**config.mk**
```make
export PLATFORM = ihp-sg13g2
export DESIGN_NAME = std_gray_sync_decoder_flat
export DESIGN_NICKNAME = d
export VERILOG_FILES = /design/src/rtl/std_gray_sync_decoder_if.sv /design/src/rtl/std_gray_sync_decoder.sv /design/src/flat_wrapper.sv
export SDC_FILE = /design/constraint.sdc
export NUM_CORES = 1
export LEC_CHECK = 0
export ABC_AREA = 1
export CAP_MARGIN = 40
export CORE_ASPECT_RATIO = 0.75
export CORE_UTILIZATION = 35
export DETAILED_ROUTE_END_ITERATION = 12
export DONT_BUFFER_PORTS = 1
export PLACE_DENSITY_LB_ADDON = 0.3
export SYNTH_ARGS = -nofsm -noshare
export SYNTH_HDL_FRONTEND = slang
export SYNTH_SLANG_ARGS = --single-unit
```
**constraint.sdc**
```tcl
create_clock -name i_clk -period 2.9 [get_ports i_clk]
set_input_delay 0.435 -clock i_clk [delete_from_list [all_inputs] [get_ports i_clk]]
set_output_delay 0.435 -clock i_clk [all_outputs]
set_load 0.1 [all_outputs]
```
**src/rtl/std_gray_sync_decoder_if.sv**
```systemverilog
// rtl/std_gray_sync_decoder_if.sv - sample/result bundle between a Gray source and std_gray_sync_decoder
interface std_gray_sync_decoder_if #(
  parameter int WIDTH = 16
);
  logic [WIDTH-1:0] i_gray;
  logic             i_clear;
  logic             o_valid;
  logic [WIDTH-1:0] o_bin;
  logic             o_changed;
  logic [WIDTH-1:0] o_delta;
  logic             o_error;

  modport master (
    output i_gray,
    output i_clear,
    input  o_valid,
    input  o_bin,
    input  o_changed,
    input  o_delta,
    input  o_error
  );

  modport slave (
    input  i_gray,
    input  i_clear,
    output o_valid,
    output o_bin,
    output o_changed,
    output o_delta,
    output o_error
  );
endinterface

```
**src/rtl/std_gray_sync_decoder.sv**
```systemverilog
// rtl/std_gray_sync_decoder.sv - synchronise a foreign Gray counter, decode to binary, report step size
// Optional multi-bit-change checker enabled by STD_GRAY_SYNC_DECODER_CHECK_EN.
module std_gray_sync_decoder #(
  parameter int WIDTH       = 16,
  parameter int SYNC_STAGES = 2
) (
  input  logic                  i_clk,
  input  logic                  i_rst,
  std_gray_sync_decoder_if.slave bus
);

  localparam int              CNT_W    = $clog2(SYNC_STAGES + 2);
  localparam logic [CNT_W-1:0] WARM_CNT = CNT_W'(SYNC_STAGES + 1);

  if (WIDTH < 2) begin : g_bad_width
    $error("std_gray_sync_decoder: WIDTH must be >= 2");
  end
  if (SYNC_STAGES < 2) begin : g_bad_stages
    $error("std_gray_sync_decoder: SYNC_STAGES must be >= 2");
  end

  logic [WIDTH-1:0] sync_q [SYNC_STAGES];
  logic [WIDTH-1:0] sync_d [SYNC_STAGES];
  logic [WIDTH-1:0] sync_out;
  logic [WIDTH-1:0] bin_n;

  logic [CNT_W-1:0] cnt_q, cnt_d;
  logic [WIDTH-1:0] bin_q, bin_d;
  logic             changed_q, changed_d;
  logic [WIDTH-1:0] delta_q, delta_d;
  logic             warm;

  // Pure flop-to-flop chain; nothing may sit between synchroniser stages.
  always_comb begin
    sync_d[0] = bus.i_gray;
    for (int k = 1; k < SYNC_STAGES; k++) begin
      sync_d[k] = sync_q[k-1];
    end
  end

  assign sync_out = sync_q[SYNC_STAGES-1];

  // Binary bit i is the XOR of all Gray bits from i upward.
  always_comb begin
    bin_n = '0;
    for (int i = 0; i < WIDTH; i++) begin
      bin_n[i] = ^(sync_out >> i);
    end
  end

  assign warm = (cnt_q == WARM_CNT);

  always_comb begin
    cnt_d     = warm ? cnt_q : cnt_q + CNT_W'(1);
    bin_d     = bin_n;
    changed_d = warm && (bin_n != bin_q);
    delta_d   = changed_d ? (bin_n - bin_q) : '0;
  end

  always_ff @(posedge i_clk or negedge i_rst) begin
    if (!i_rst) begin
      for (int k = 0; k < SYNC_STAGES; k++) begin
        sync_q[k] <= '0;
      end
      cnt_q     <= '0;
      bin_q     <= '0;
      changed_q <= 1'b0;
      delta_q   <= '0;
    end else begin
      for (int k = 0; k < SYNC_STAGES; k++) begin
        sync_q[k] <= sync_d[k];
      end
      cnt_q     <= cnt_d;
      bin_q     <= bin_d;
      changed_q <= changed_d;
      delta_q   <= delta_d;
    end
  end

  assign bus.o_valid   = warm;
  assign bus.o_bin     = bin_q;
  assign bus.o_changed = changed_q;
  assign bus.o_delta   = delta_q;

`ifdef STD_GRAY_SYNC_DECODER_CHECK_EN
  logic [WIDTH-1:0] prev_g_q, prev_g_d;
  logic [WIDTH-1:0] g_diff;
  logic             violation;
  logic             error_q, error_d;

  // More than one bit set <=> clearing the lowest set bit leaves something.
  always_comb begin
    prev_g_d  = sync_out;
    g_diff    = sync_out ^ prev_g_q;
    violation = warm && ((g_diff & (g_diff - WIDTH'(1))) != '0);
    error_d   = error_q;
    if (violation) begin
      error_d = 1'b1;
    end else if (bus.i_clear) begin
      error_d = 1'b0;
    end
  end

  always_ff @(posedge i_clk or negedge i_rst) begin
    if (!i_rst) begin
      prev_g_q <= '0;
      error_q  <= 1'b0;
    end else begin
      prev_g_q <= prev_g_d;
      error_q  <= error_d;
    end
  end

  assign bus.o_error = error_q;
`else
  logic unused_clear;
  assign unused_clear = bus.i_clear;
  assign bus.o_error  = 1'b0;
`endif

endmodule

```
**src/flat_wrapper.sv**
```systemverilog
// flat-port wrapper written by rule: the top's interface ports become plain ports
module std_gray_sync_decoder_flat 
#(
  parameter int WIDTH       = 16,
  parameter int SYNC_STAGES = 2
)
  (i_clk, i_rst, bus_i_gray, bus_i_clear, bus_o_valid, bus_o_bin, bus_o_changed, bus_o_delta, bus_o_error);
  std_gray_sync_decoder_if #(.WIDTH(WIDTH)) bus_i ();
  input  logic i_clk;
  input  logic i_rst;
  input wire logic [$bits(bus_i.i_gray)-1:0] bus_i_gray;
  input wire logic [$bits(bus_i.i_clear)-1:0] bus_i_clear;
  output wire logic [$bits(bus_i.o_valid)-1:0] bus_o_valid;
  output wire logic [$bits(bus_i.o_bin)-1:0] bus_o_bin;
  output wire logic [$bits(bus_i.o_changed)-1:0] bus_o_changed;
  output wire logic [$bits(bus_i.o_delta)-1:0] bus_o_delta;
  output wire logic [$bits(bus_i.o_error)-1:0] bus_o_error;
  assign bus_i.i_gray = bus_i_gray;
  assign bus_i.i_clear = bus_i_clear;
  assign bus_o_valid = bus_i.o_valid;
  assign bus_o_bin = bus_i.o_bin;
  assign bus_o_changed = bus_i.o_changed;
  assign bus_o_delta = bus_i.o_delta;
  assign bus_o_error = bus_i.o_error;
  std_gray_sync_decoder #(.WIDTH(WIDTH), .SYNC_STAGES(SYNC_STAGES)) u_core (.i_clk(i_clk), .i_rst(i_rst), .bus(bus_i));
endmodule
```
---- After elaboration in Yosys (flattened, before gate mapping) ----
Index checks and enable logic that the tools add are counted.
word-level totals
  register bits after elaboration ......... 67
  output and inout port bits .............. 35
  logic and storage cells ................. 28
cells by class
  reduce and logical (&&, ||, !) cells .... 17
  multiplexer cells ....................... 1
  add/sub/neg operators ................... 2
  equal/unequal tests ..................... 2
operators with widths
  cell                                         number
  parity 16 bit                                16
  two-way mux 16 bit                           1
  != test 16 bit                               1
  subtractor 16 bit                            1
  adder 2 x 1 -> 2 bit, second input constant  1
  == test 2 bit, second input constant         1
  logical AND 1 bit                            1

---- Logic depth before layout (Yosys ltp) ----
Gate-level depths: netlist of the first run.
  word-level depth ........................ 4
  gate-level depth with buffers ........... 32
  depth with buffers taken out ............ 32

---- Worst setup path before layout of the first run ----
Ideal clock, no wire load.
  kind .................................... reg2reg
  start point ............................. reg u_core.sync_q, in the netlist u_core.sync_out[15]
  end point ............................... reg u_core.delta_q[15], in the netlist u_core.bus.o_delta[15]
  data arrival time ....................... 2.252 ns
  required time ........................... 2.781 ns
  clock period less this slack ............ 2.371 ns
  stages on the path, launching flop included .. 29
  library setup time ...................... 0.119 ns
  path slack .............................. 0.529 ns
  cells stage by stage .................... dfrbpq_1 inv_1 nand2_2 nand2_2 nand2_2 nand2_2 nand2_2 nand2_2 xnor2_1 xnor2_1 xnor2_1 nand2b_2 a21oi_2 o21ai_1 nand2_2 nand2_2 nand2_2 nand2_2 nand3_1 nand2_2 nand2_2 nand2_2 nand3_1 nand2_2 nand3_1 nand2_2 nand2_2 nand2_2 nor2b_2
on the way
  cells in the longest elaborated chain, start to end .. 4
  elaborated cells between the ends (all ways) .. 20
ends and longest elaborated chain
  what                                                       line                         source
  from (decl)                                                std_gray_sync_decoder.sv:22  logic [WIDTH-1:0] sync_q [SYNC_STAGES];
  from (signal, indexed assignment)                          std_gray_sync_decoder.sv:71  sync_q[k] <= sync_d[k];
  parity 16 bit (*)                                          std_gray_sync_decoder.sv:47  bin_n[i] = ^(sync_out >> i);
  named net u_core.bin_d[13]                                 std_gray_sync_decoder.sv:28  logic [WIDTH-1:0] bin_q, bin_d;
  branches (longest 2 deep; another with subtractor 16 bit)  --
  two-way mux 16 bit (*)                                     std_gray_sync_decoder.sv:57  delta_d = changed_d ? (bin_n - bin_q) : '0;
  named net u_core.delta_d[15]                               std_gray_sync_decoder.sv:30  logic [WIDTH-1:0] delta_q, delta_d;
  to (signal assigned)                                       std_gray_sync_decoder.sv:76  delta_q <= delta_d;
  to (decl)                                                  std_gray_sync_decoder.sv:30
Mark *: on every way through the listed nets, which the timed path passes.
A chain may end at the register's enable or synchronous reset.

---- Final worst setup path of the first run ----
Ends and elaborated chain as after synthesis.

==> results, run 1 <==
- The flow ran to the end, but the final reports show violations.
- The checks that failed: max-fanout violations.
- The CTS tree is built.
- The sequential cells in the finished layout cover a total of between 3000 and 4000 um2.
- The clock transition at the registers of the reported paths is around 0.03 ns.
- The total DRC errors in the routed layout is 0.
- STA classifies the critical path endpoint as a register.
- The worst-case IR drop observed on VDD is 5390 uV.
- The power density relative to cell area is 617 nW/um2.
- After detailed routing, the total wire length is 7.54 mm.
- The type of the worst min-delay path is in -> reg.
- The initial cell density of the core is 36.5%.
- The worst slew margin relative to its limit is slightly above 80%.
- The number of warnings printed during yosys synthesis is 1.
- The overall power is 3.81 mW.
- The netlist area before placement is 5260 um2.
- The worst-path maximum fanout is 5.
- In this run the count of I/O pins placed on the die edge is 54.
- The global placer's final weighted congestion is 0.471.
- After detailed routing, the average wire length per cell comes to ~23 um.
- In this run, post-CTS hold repair placed 0 buffers.
- Max-cap violations in this run came to 0.
- The cell count after synthesis is 290.
- The global-route wire length before repair is between 10 and 15 mm.
- The slowest cell on the critical path is sg13g2_dfrbpq_1.
- The commonest cells after synthesis are 67 x sg13g2_dfrbpq_1, 40 x sg13g2_inv_1, 33 x sg13g2_nand2_1.
- The number of global-route vias before repair is roughly 1900.
- The setup clock skew after layout is around 0.0040 ns.
- The cell accounting for the most synthesized area is sg13g2_dfrbpq_1.
- The critical path is of the reg -> reg type.
- The number of buffers and inverters on the critical path is 2.
- The total area inside the core boundary comes to approximately 14000 um2.
- The number of nets in the layout is roughly 340.
- The global-route usage over all layers is 4.42%.
- After synthesis, the cell types taking the most area are sg13g2_dfrbpq_1 62%, sg13g2_xnor2_1 4.7%, sg13g2_nand2_1 4.6%.
- Of the cells placed in the final design, the portion with a size suffix greater than 1 is approximately 15%.
- The top achievable clock speed is about 380 MHz.
- The transition time of the tightest slew-check pin is 0.475 ns.
- The placed standard-cell area is between 5000 and 6000 um2.
- The startpoint identified for the worst hold timing path is bus_i_gray[2].
- For this run, the leading register cell type out of synthesis is sg13g2_dfrbpq_1.
- The kind of start point of the critical path is a register.
- The number of nets handed over by synthesis was roughly 310.
- The routed layout has approximately 1800 vias.
- The detailed router finished its first iteration with around 110 violations.
- The cell repeated most along the worst path is sg13g2_nand2_2.
- Entering global routing, the biggest net connects a little under 70 pins.
- The clock period minus final worst setup slack is approximately 2.6 ns.
- The arrival time at the worst endpoint is about 2.8 ns.
- Counting the fill cells in the layout gives approximately 870.
- The antenna diode instance count is 0.
- The worst register-to-register path begins at u_core.sync_out[15]$_DFF_PN0_.
- The final instance area is between 6000 and 7000 um2.
- Setup violations remaining at the end of the flow were counted as 0.
- The multi-input logic area is 1760 um2.
- For this run, the detailed router's first-pass iteration total came to 4.
- The average cell area after synthesis is 18.2 um2.
- The number of distinct library cells after synthesis is 23.
- The later pin in the worst-skew pair is clocked with a latency of approximately 0.29 ns.
- The worst hold path terminates at u_core.sync_d[2]$_DFF_PN0_.
- In the finished design, the share of the clock period the worst path needs comes to 91.3%.
- Relative to the synthesized area, the layout overhead comes to 17.4%.
- The die is ~140 um tall.
- The worst-case clock buffer depth is 2.
- The overall die width is roughly 180 um.
- The number of hold violations in the final report is 0.
- The number of antenna violations at the first check in global routing is 0.
- The die covers about 25000 um2.
- For flop-to-flop paths, the worst setup slack is roughly 0.25 ns.
- The number of clock sinks seen by CTS is 67.
- The well tap count is 0.
- The synthesized design devotes to its leading area cell type around 62% of total area.
- After legalization and detailed placement, the total HPWL measured between 5 and 6 mm.
- Using the TritonRoute via totals, the vias-per-cell ratio works out to about 5.6.
- The count of state elements after synthesis is 67.
- The floorplan has 27 rows.
- The total leakage power is roughly 550 nW.
- The cell sitting at the root of the clock tree is a sg13g2_buf_8.
- Yosys instantiated no cell more often than sg13g2_dfrbpq_1.
- The top cell family by delay on the critical path is simple AND/OR/NAND/NOR gates.
- In this design, the stage delay of the slowest critical-path cell is approximately 0.21 ns.
- The number of max-fanout violations in the final report came to 1.
- The max-slew violation count was 0.
- Of the synthesized area, sequential elements account for 62.4%.
- The logic depth of the worst register-to-register path is 29.
- For the worst setup path, the data required time is between 3 and 4 ns.
- The reg-to-reg endpoint is u_core.bus.o_delta[15]$_DFF_PN0_.
- Counting instances, the worst hold path has a depth of 0.
- Once detail routing completed, the nets flagged for antenna violations numbered 0.
- The number of levels in the clock H-tree is 4.
- The total overflow left after global routing is 0.
- Buffers placed on the I/O ports in this run total 0.
- TritonCTS created 17 clock buffers.
==> worst max-delay path by stage <==
| stage | from | endpoint | cells after the start |
|---|---|---|---|
| final | u_core.sync_out[15]$_DFF_PN0_ | u_core.bus.o_delta[15]$_DFF_PN0_ | 29 |
| after global routing | u_core.sync_out[15]$_DFF_PN0_ | u_core.bus.o_delta[15]$_DFF_PN0_ | 29 |
| after CTS | u_core.sync_out[15]$_DFF_PN0_ | u_core.bus.o_delta[15]$_DFF_PN0_ | 32 |
| after detailed placement | u_core.sync_out[15]$_DFF_PN0_ | u_core.bus.o_delta[15]$_DFF_PN0_ | 32 |
| after global placement | u_core.sync_out[15]$_DFF_PN0_ | u_core.bus.o_delta[15]$_DFF_PN0_ | 32 |
| after floorplan | u_core.sync_out[15]$_DFF_PN0_ | u_core.bus.o_delta[15]$_DFF_PN0_ | 28 |
==> report_power, final <==
part	switching (mW)	internal, mW
sequential	0.620	1.48
combinational	0.322	0.233
clock	0.325	0.837
==> final cells by class <==
class	instances	share of cell area (%)
sequential	67	53.1
inverter	40	3.52
clock buffer	17	12.1
clock inverter	13	1.15
timing repair buffer	12	1.44
multi-input combinational	180	28.5
tie	1	0.117
==> cell families (layout without fill, tap and decap cells) <==
logic type / after synthesis / in the layout / synth area share [%]
xor gates and xnor gates: 24 / 24 / 6.62
buffers and inverters: 42 / 82 / 4.55
DFF: 67 / 67 / 62.4
other: 1 / 1 / 0.138
and+or+nand+nor: 129 / 129 / 21.5
AOI/OAI and AO/OA: 27 / 27 / 4.86
==> routing by layer <==
layer	track usage, %	wire [um]
Metal5	0	0
Metal2	10.4	3990
Metal3	7.56	3510
Metal4	0	41
==> registers in the layout, summed over array words and instances, names as in the netlist <==
signal and flops:
u_core.bus.o_bin 16, u_core.bus.o_delta 16, u_core.sync_d 16, u_core.sync_out 16
u_core.cnt_q 2, u_core.bus.o_changed 1
==> timing repair <==
action | CTS | global route
setup endpoints to repair | 0 | 4
setup buffers | 0 | 10
resized for setup | 0 | 7
==> cell usage in the layout, fill, tap and decap left out, drive strengths merged, types with 8 or more instances in the layout <==
master	count
nand2b	8
inv	53
nor2b	11
xnor2	17
dfrbpq	67
nor2	26
a21oi	17
nand2	54
buf	29
nand3	17
o21ai	10
==> per-stage QoR <==
stage	cells	hold WS [ns]	setup slack, ns	utilization [%]	TNS, ns
floorplan	290	0.184	0.529	-	0
global placement	290	0.185	0.228	36.5	0
detailed placement	290	0.184	0.150	36.5	0
CTS	320	0.158	0.140	42.2	0
global route	330	0.136	-0.0450	42.9	-0.0706
finish	330	0.172	0.252	42.9	0
Power figures use the tool's default switching activity.
==> run 2: changes to the inputs <==
--- a/config.mk
+++ b/config.mk
@@ -12,6 +12,7 @@
 export DETAILED_ROUTE_END_ITERATION = 12
 export DONT_BUFFER_PORTS = 1
 export PLACE_DENSITY_LB_ADDON = 0.3
+export SETUP_SLACK_MARGIN = 0.3
 export SYNTH_ARGS = -nofsm -noshare
 export SYNTH_HDL_FRONTEND = slang
 export SYNTH_SLANG_ARGS = --single-unit
==> constraint.sdc (replaced) <==
create_clock -name i_clk -period 3.3 [get_ports i_clk]
set_input_delay 0.495 -clock i_clk [delete_from_list [all_inputs] [get_ports i_clk]]
set_output_delay 0.495 -clock i_clk [all_outputs]
set_load 0.1 [all_outputs]
==> results, run 2 (synthesized netlist as in run 1, its figures left out) <==
- The flow ran to the end, but the final reports show violations.
- The final reports fail on max-fanout violations.
- The detailed router finished its first iteration with between 80 and 90 violations.
- The most frequent standard cell in the layout excluding fill and tap cells is sg13g2_dfrbpq_1.
- The die covers around 25000 um2.
- The global-route usage over all layers is about 4.4%.
- The worst hold path was traced through 0 stages.
- The source of the worst hold timing path is u_core.sync_d[3]$_DFF_PN0_.
- The total congestion overflow after global routing is 0.
- The post-DP HPWL is 5.50 mm.
- The number of hold violations in the final report is 0.
- The number of antenna violations at the first check in global routing is 0.
- The transition time of the tightest slew-check pin is approximately 0.47 ns.
- The post-route clock period utilization is about four fifths.
- Port buffering added 0 buffers.
- The finished layout holds between 300 and 400 standard cells, fillers aside.
- The power density relative to cell area is between 500 and 600 nW/um2.
- The number of top-level pins is 54.
- The type of the worst min-delay path is reg -> reg.
- The most crowded layer after global routing is Metal2.
- The slowest stage of the critical path belongs to the cell sg13g2_dfrbpq_1.
- The die height is roughly 140 um.
- After filler insertion, the fill cell instance count of the layout stands at a little under 900.
- The maximum ir drop on the vdd rail is between 3000 and 4000 uV.
- The setup violation total in the final timing report is 0.
- In this run, placement finished with an instance count of a little under 300.
- Counting every sink on the clock net gives 67.
- The worst register-to-register path begins at u_core.sync_out[15]$_DFF_PN0_.
- The worst-case clock buffer depth is 2.
- The die is approximately 180 um wide.
- The number of buffers and inverters on the critical path is 3.
- The Metal2 usage is a little over a tenth.
- The worst path needs approximately 2.7 ns of the cycle, external delays included.
- The clock transition at the registers of the reported paths is about 0.030 ns.
- The worst slew margin relative to its limit is between 80% and 90%.
- The max-slew violation count came to 0.
- The global routing Metal4 resource utilization is 0%.
- STA classifies the critical path startpoint as a register.
- The number of global-route vias before repair is 1896.
- The number of nets with antenna violations after detailed routing is 0.
- The floorplan has 27 rows.
- On the final layout, the worst clock skew is around 0.0059 ns.
- The reg-to-reg endpoint is u_core.bus.o_delta[14]$_DFF_PN0_.
- For this configuration, the core starts out at a cell density of about 37%.
- The count of max-cap constraint violations is 0.
- Tap insertion was completed with 0 tapcells.
- The repair_antennas step left the layout with diodes totalling 0.
- The core area is 14400 um2.
- The summed negative setup slack over all endpoints is 0 ns.
- On the worst path, the slowest cell contributes a delay of about 0.21 ns.
- The Metal3 wirelength from detailed routing is between 3 and 4 mm.
- The detailed router put a total of between 3 and 4 mm of wire on Metal2.
- The fraction of layout cells with a size suffix above 1 is between 10% and 20%.
- TritonCTS built the clock tree.
- The top achievable clock speed is between 300 and 400 MHz.
- The clock latency reported for the late side of the worst-skew pair is 0.29 ns.
- The number of CTS-inserted buffers is 17.
- The master cell of the clock root buffer is sg13g2_buf_8.
- The cell repeated most along the worst path is sg13g2_nand2_2.
- Setup slack on the worst reg-to-reg path comes out at slightly above 0.6 ns.
- The total DRC errors in the routed layout is 0.
- In the final layout, the multi-input gates occupy between 1500 and 2000 um2.
- Of all nets on the critical path, the largest fanout is 6.
- The number of levels in the clock H-tree is 4.
- The congestion estimate from routability-driven global placement came to about 0.47.
- Summing all flip-flop and latch instances after layout gives between 3000 and 4000 um2.
- Entering global routing, the biggest net connects slightly below 70 pins.
- The via density per instance is between 5 and 6.
- The category of the critical setup timing path is reg -> reg.
- The growth of design area from synthesis to finish is 16.1%.
- In this design, the largest share of critical-path delay is due to simple AND/OR/NAND/NOR gates.
- The count of vias placed by the detailed router is ~1800.
- The number of max-fanout violations in the final report is 1.
- The number of cells on the worst reg-to-reg path is 28.
- The total leakage power is between 500 and 600 nW.
- The arrival time at the worst endpoint is roughly 2.9 ns.
- The average wire per cell in the routed design is roughly 23 um.
- The first TritonRoute pass finished after 4 iterations.
- The number of nets in the layout is 330.
- The hold path endpoint is u_core.sync_out[3]$_DFF_PN0_.
- For this run, global-route usage on Metal3 was measured as roughly 7.5%.
- In the layout the commonest cells are 67 x sg13g2_dfrbpq_1, 53 x sg13g2_inv_1, 30 x sg13g2_nand2_1.
- The type of destination of the critical path is a register.
- Setup repair after global routing left no endpoint under its margin.
- The global-route wire length before repair is roughly 12 mm.
- For this block, the routed nets add up to 7.34 mm of wire.
- For the worst setup path, the data required time is 3.47 ns.
- The routed length on Metal4 is between 100 and 150 um.
==> run 2: stage by stage <==
step	worst slack [ns]	total power, mW	util (%)	cell area, um2	hold WS (ns)
5_1_grt	0.304	3.48	42.4	6110	0.193
3_3_place_gp	0.554	2.31	36.4	5250	0.185
4_1_cts	0.493	3.36	42.1	6070	0.189
2_1_floorplan	0.929	2.21	-	5260	0.184
3_5_place_dp	0.503	2.32	36.4	5250	0.184
6_report	0.605	3.33	42.4	6110	0.192
==> run 2: layout make-up <==
| cell class | instances | share of cell area (%) |
|---|---|---|
| multi-input combinational | 180 | 28.7 |
| tie | 1 | 0.119 |
| clock inverter | 13 | 1.16 |
| sequential | 67 | 53.7 |
| clock buffer | 17 | 12.3 |
| inverter | 40 | 3.56 |
| timing repair buffer | 4 | 0.505 |
==> run 2: where the power goes <==
group	total [mW]	internal [mW]	switching (mW)
clock	1.02	0.735	0.284
sequential	1.84	1.30	0.543
combinational	0.473	0.194	0.279
==> run 2: per-layer routing <==
layer   vias up  part of all wire (%)
Metal4        0                   1.5
Metal5        -                     0
Metal2      764                    51
Metal1     1017                     -
Metal3       17                    48
==> run 2: how the worst max path moves through the flow <==
stage	startpoint	endpoint	slack (ns)	cells past startpoint
3_5_place_dp	u_core.sync_out[15]$_DFF_PN0_	u_core.bus.o_delta[15]$_DFF_PN0_	0.50	28
2_1_floorplan	u_core.sync_out[15]$_DFF_PN0_	u_core.bus.o_delta[15]$_DFF_PN0_	0.93	28
5_1_grt	u_core.sync_out[15]$_DFF_PN0_	u_core.bus.o_delta[15]$_DFF_PN0_	0.30	29
3_3_place_gp	u_core.sync_out[15]$_DFF_PN0_	u_core.bus.o_delta[15]$_DFF_PN0_	0.55	28
6_report	u_core.sync_out[15]$_DFF_PN0_	u_core.bus.o_delta[14]$_DFF_PN0_	0.61	28
4_1_cts	u_core.sync_out[15]$_DFF_PN0_	u_core.bus.o_delta[15]$_DFF_PN0_	0.49	28
==> run 2: worst register-to-register path, delay by kind of cell, from the launching register on <==
family / cells / stage delay [ns]
simple gates: 19 / 1.29
xor+xnor: 3 / 0.45
compound gates: 3 / 0.37
buf+inv: 3 / 0.26
flops: 1 / 0.21
==> run 2: repair_timing <==
action,in CTS,in global routing
hold buffers,0,0
gates resized for setup,0,5
setup endpoints to repair,0,3
setup buffers,0,3
==> run 3: changes to the inputs <==
==> constraint.sdc (replaced) <==
create_clock -name i_clk -period 2.8 [get_ports i_clk]
set_input_delay 0.42 -clock i_clk [delete_from_list [all_inputs] [get_ports i_clk]]
set_output_delay 0.42 -clock i_clk [all_outputs]
set_load 0.1 [all_outputs]
==> results, run 3 (synthesized netlist as in run 1, its figures left out) <==
- Summed over all layers, the global routing overflow is 0.
- The total DRC errors in the routed layout is 0.
- Relative to the synthesized area, the layout overhead comes to 28.8%.
- The worst-path maximum fanout is 3.
- The floorplan step set the die height to 141 um.
- No sink is reached through more buffers than the 2 on the longest clock path.
- The clock transition at the registers of the reported paths is 0.03 ns.
- After layout, the worst path uses a little over nine tenths of the clock period.
- The number of max-fanout violations in the final report is 1.
- In this design, the stage delay of the slowest critical-path cell is 0.19 ns.
- The kind of start point of the critical path is a register.
- OpenSTA, run right after detailed placement, puts the worst setup slack at approximately 0.036 ns.
- The number of antenna violations at the first check in global routing is 0.
- The summed negative setup slack over all endpoints is 0 ns.
- In the layout the commonest cells are 74 x sg13g2_buf_1, 65 x sg13g2_dfrbpq_1, 50 x sg13g2_inv_1.
- The number of antenna diodes in the final layout is 0.
- The number of global-route vias before repair is slightly above 2000.
- Counting stages on the worst path, the most repeated cell is sg13g2_buf_1.
- The count of vias placed by the detailed router is roughly 2100.
- The average wire per cell in the routed design is between 20 and 25 um.
- In this run the standard cell core region covers 14400 um2.
- In this run, placement finished with an instance count of slightly below 300.
- Setup repair after global routing could not meet its margin everywhere.
- The critical path buffer and inverter count is 17.
- The worst slew margin relative to its limit is about 80%.
- The post-DP HPWL is 5.51 mm.
- The transition time of the tightest slew-check pin is 0.489 ns.
- The clock latency reported for the late side of the worst-skew pair is approximately 0.29 ns.
- The flow ran to the end, but the final reports show violations.
- The number of hold violations in the final report is 0.
- Cells fill between 40 and 50% of the core in the end.
- The pre-antenna-repair detailed-routing pass consisted of 4 iterations.
- For the worst setup path, the data arrival time is about 2.8 ns.
- The placement row count is 27.
- Data on the critical path is required at its endpoint by slightly below 3 ns.
- The library cell used most frequently in the layout, excluding fill and tap cells, is sg13g2_buf_1.
- The total leakage power is between 500 and 600 nW.
- For this run, the top clock speed supported by timing is 378 MHz.
- The first global-routing pass estimated between 10 and 15 mm of wire.
- The initial utilization of the core area, before any placement, comes to 36.5%.
- The power density relative to cell area is just over 600 nW/um2.
- The cell sitting at the root of the clock tree is a sg13g2_buf_8.
- The number of buffers inserted by hold repair at cts is 0.
- The slowest stage of the critical path belongs to the cell sg13g2_dfrbpq_2.
- The count of buffers from port buffering is 0.
- The count of routing violations after the opening detailed-route iteration is 79.
- Cells with a size suffix above 1 make up between 10% and 20% of the layout.
- The category of the critical setup timing path is reg -> reg.
- The worst setup path is captured at a register.
- From left edge to right edge, the die measures 177 um.
- TritonCTS built the clock tree.
- The checks that failed: max-fanout violations.
- After detailed routing, the number of vias per cell comes to around 5.4.
- During I/O placement, the number of pins put on the boundary was 54.
- The wire length reported by the detailed router is approximately 8.6 mm.
- For this floorplan the total number of well-tap instances is 0.
- Once layout is complete, the cells apart from fillers number approximately 400.
- The global-route usage over all layers is under 10%.
- The maximum number of pins on one net before global-route repair is just under 70.
- The max-slew violation count is 0.
- The clock tree synthesis step divided the H-tree into 4 levels.
- Setup violations remaining at the end of the flow were counted as 0.
- The number of clock sinks seen by CTS is 67.
- The number of nets with antenna violations after detailed routing is 0.
- The die covers around 25000 um2.
- The clock period minus final worst setup slack is between 2 and 3 ns.
- Broken down by cell family, the worst path's largest delay share belongs to buffers and inverters.
- The count of max-cap constraint violations is 0.
- The number of nets in the layout is 406.
- The type of the worst min-delay path is in -> reg.
- The maximum ir drop on the vdd rail is 6170 uV.
- Routability-driven placement finished with a final weighted congestion of 0.471.
- The final worst-path setup slack is ~0.15 ns.
- The number of clock buffers added by TritonCTS is 17.
- The setup clock skew after layout is 0.00504 ns.
## run 3: power by group
group | internal [mW] | switching [mW]
Clock | 0.867 | 0.341
Combinational | 0.381 | 0.444
Sequential | 1.53 | 0.644
Total | 2.78 | 1.43
## run 3: cell type report
class | count | area (um2)
Sequential cell | 67 | 3290
Multi-Input combinational cell | 180 | 1840
Fill cell | 840 | 7620
Timing Repair Buffer | 80 | 606
Inverter | 40 | 223
Clock inverter | 13 | 70.8
Tie cell | 1 | 7.26
Clock buffer | 17 | 749
## run 3: worst register-to-register path, delay by kind of cell, from the launching register on
family	cells	stage delay, ns
AND/OR/NAND/NOR	11	1.04
AO/OA/AOI/OAI	2	0.17
buffers and inverters	17	1.15
flip-flops	1	0.19
## run 3: stage by stage
stage	hold WS, ns	area [um2]	power (mW)
floorplan	0.184	5260	2.61
global route	0.126	6780	4.38
detailed placement	0.184	5260	2.74
global placement	0.185	5260	2.73
finish	0.154	6780	4.21
CTS	0.134	6520	4.10
## run 3: path summary, 6_finish.rpt
path,start,end,slack (ns),cells past startpoint
setup reg to reg,u_core.sync_out[15]$_DFF_PN0_,u_core.bus.o_delta[2]$_DFF_PN0_,0.15,30
hold reg to reg,u_core.sync_d[5]$_DFF_PN0_,u_core.sync_out[5]$_DFF_PN0_,0.19,0
max in group asynchronous,i_rst,u_core.bus.o_bin[7]$_DFF_PN0_,2.53,0
setup / recovery,u_core.sync_out[15]$_DFF_PN0_,u_core.bus.o_delta[2]$_DFF_PN0_,0.15,30
hold / removal,bus_i_gray[0],u_core.sync_d[0]$_DFF_PN0_,0.15,0
min in group asynchronous,i_rst,u_core.sync_d[14]$_DFF_PN0_,0.23,0
## run 3: timing repair
| action | CTS | global route |
|---|---|---|
| resized for setup | 6 | 29 |
| cloned | 0 | 0 |
| pin swaps | 11 | 22 |
| setup buffers | 57 | 20 |
| endpoints found under the setup margin | 6 | 18 |
## run 3: routing by layer
metal / part of all wire, % / wire length (um) / track usage, % / vias to the layer above
Metal1: - / - / - / 1164
Metal5: 0 / 0 / 0 / -
Metal3: 42 / 3650 / 7.54 / 46
Metal2: 54 / 4620 / 11.8 / 928
Metal4: 3.7 / 322 / 0.332 / 0
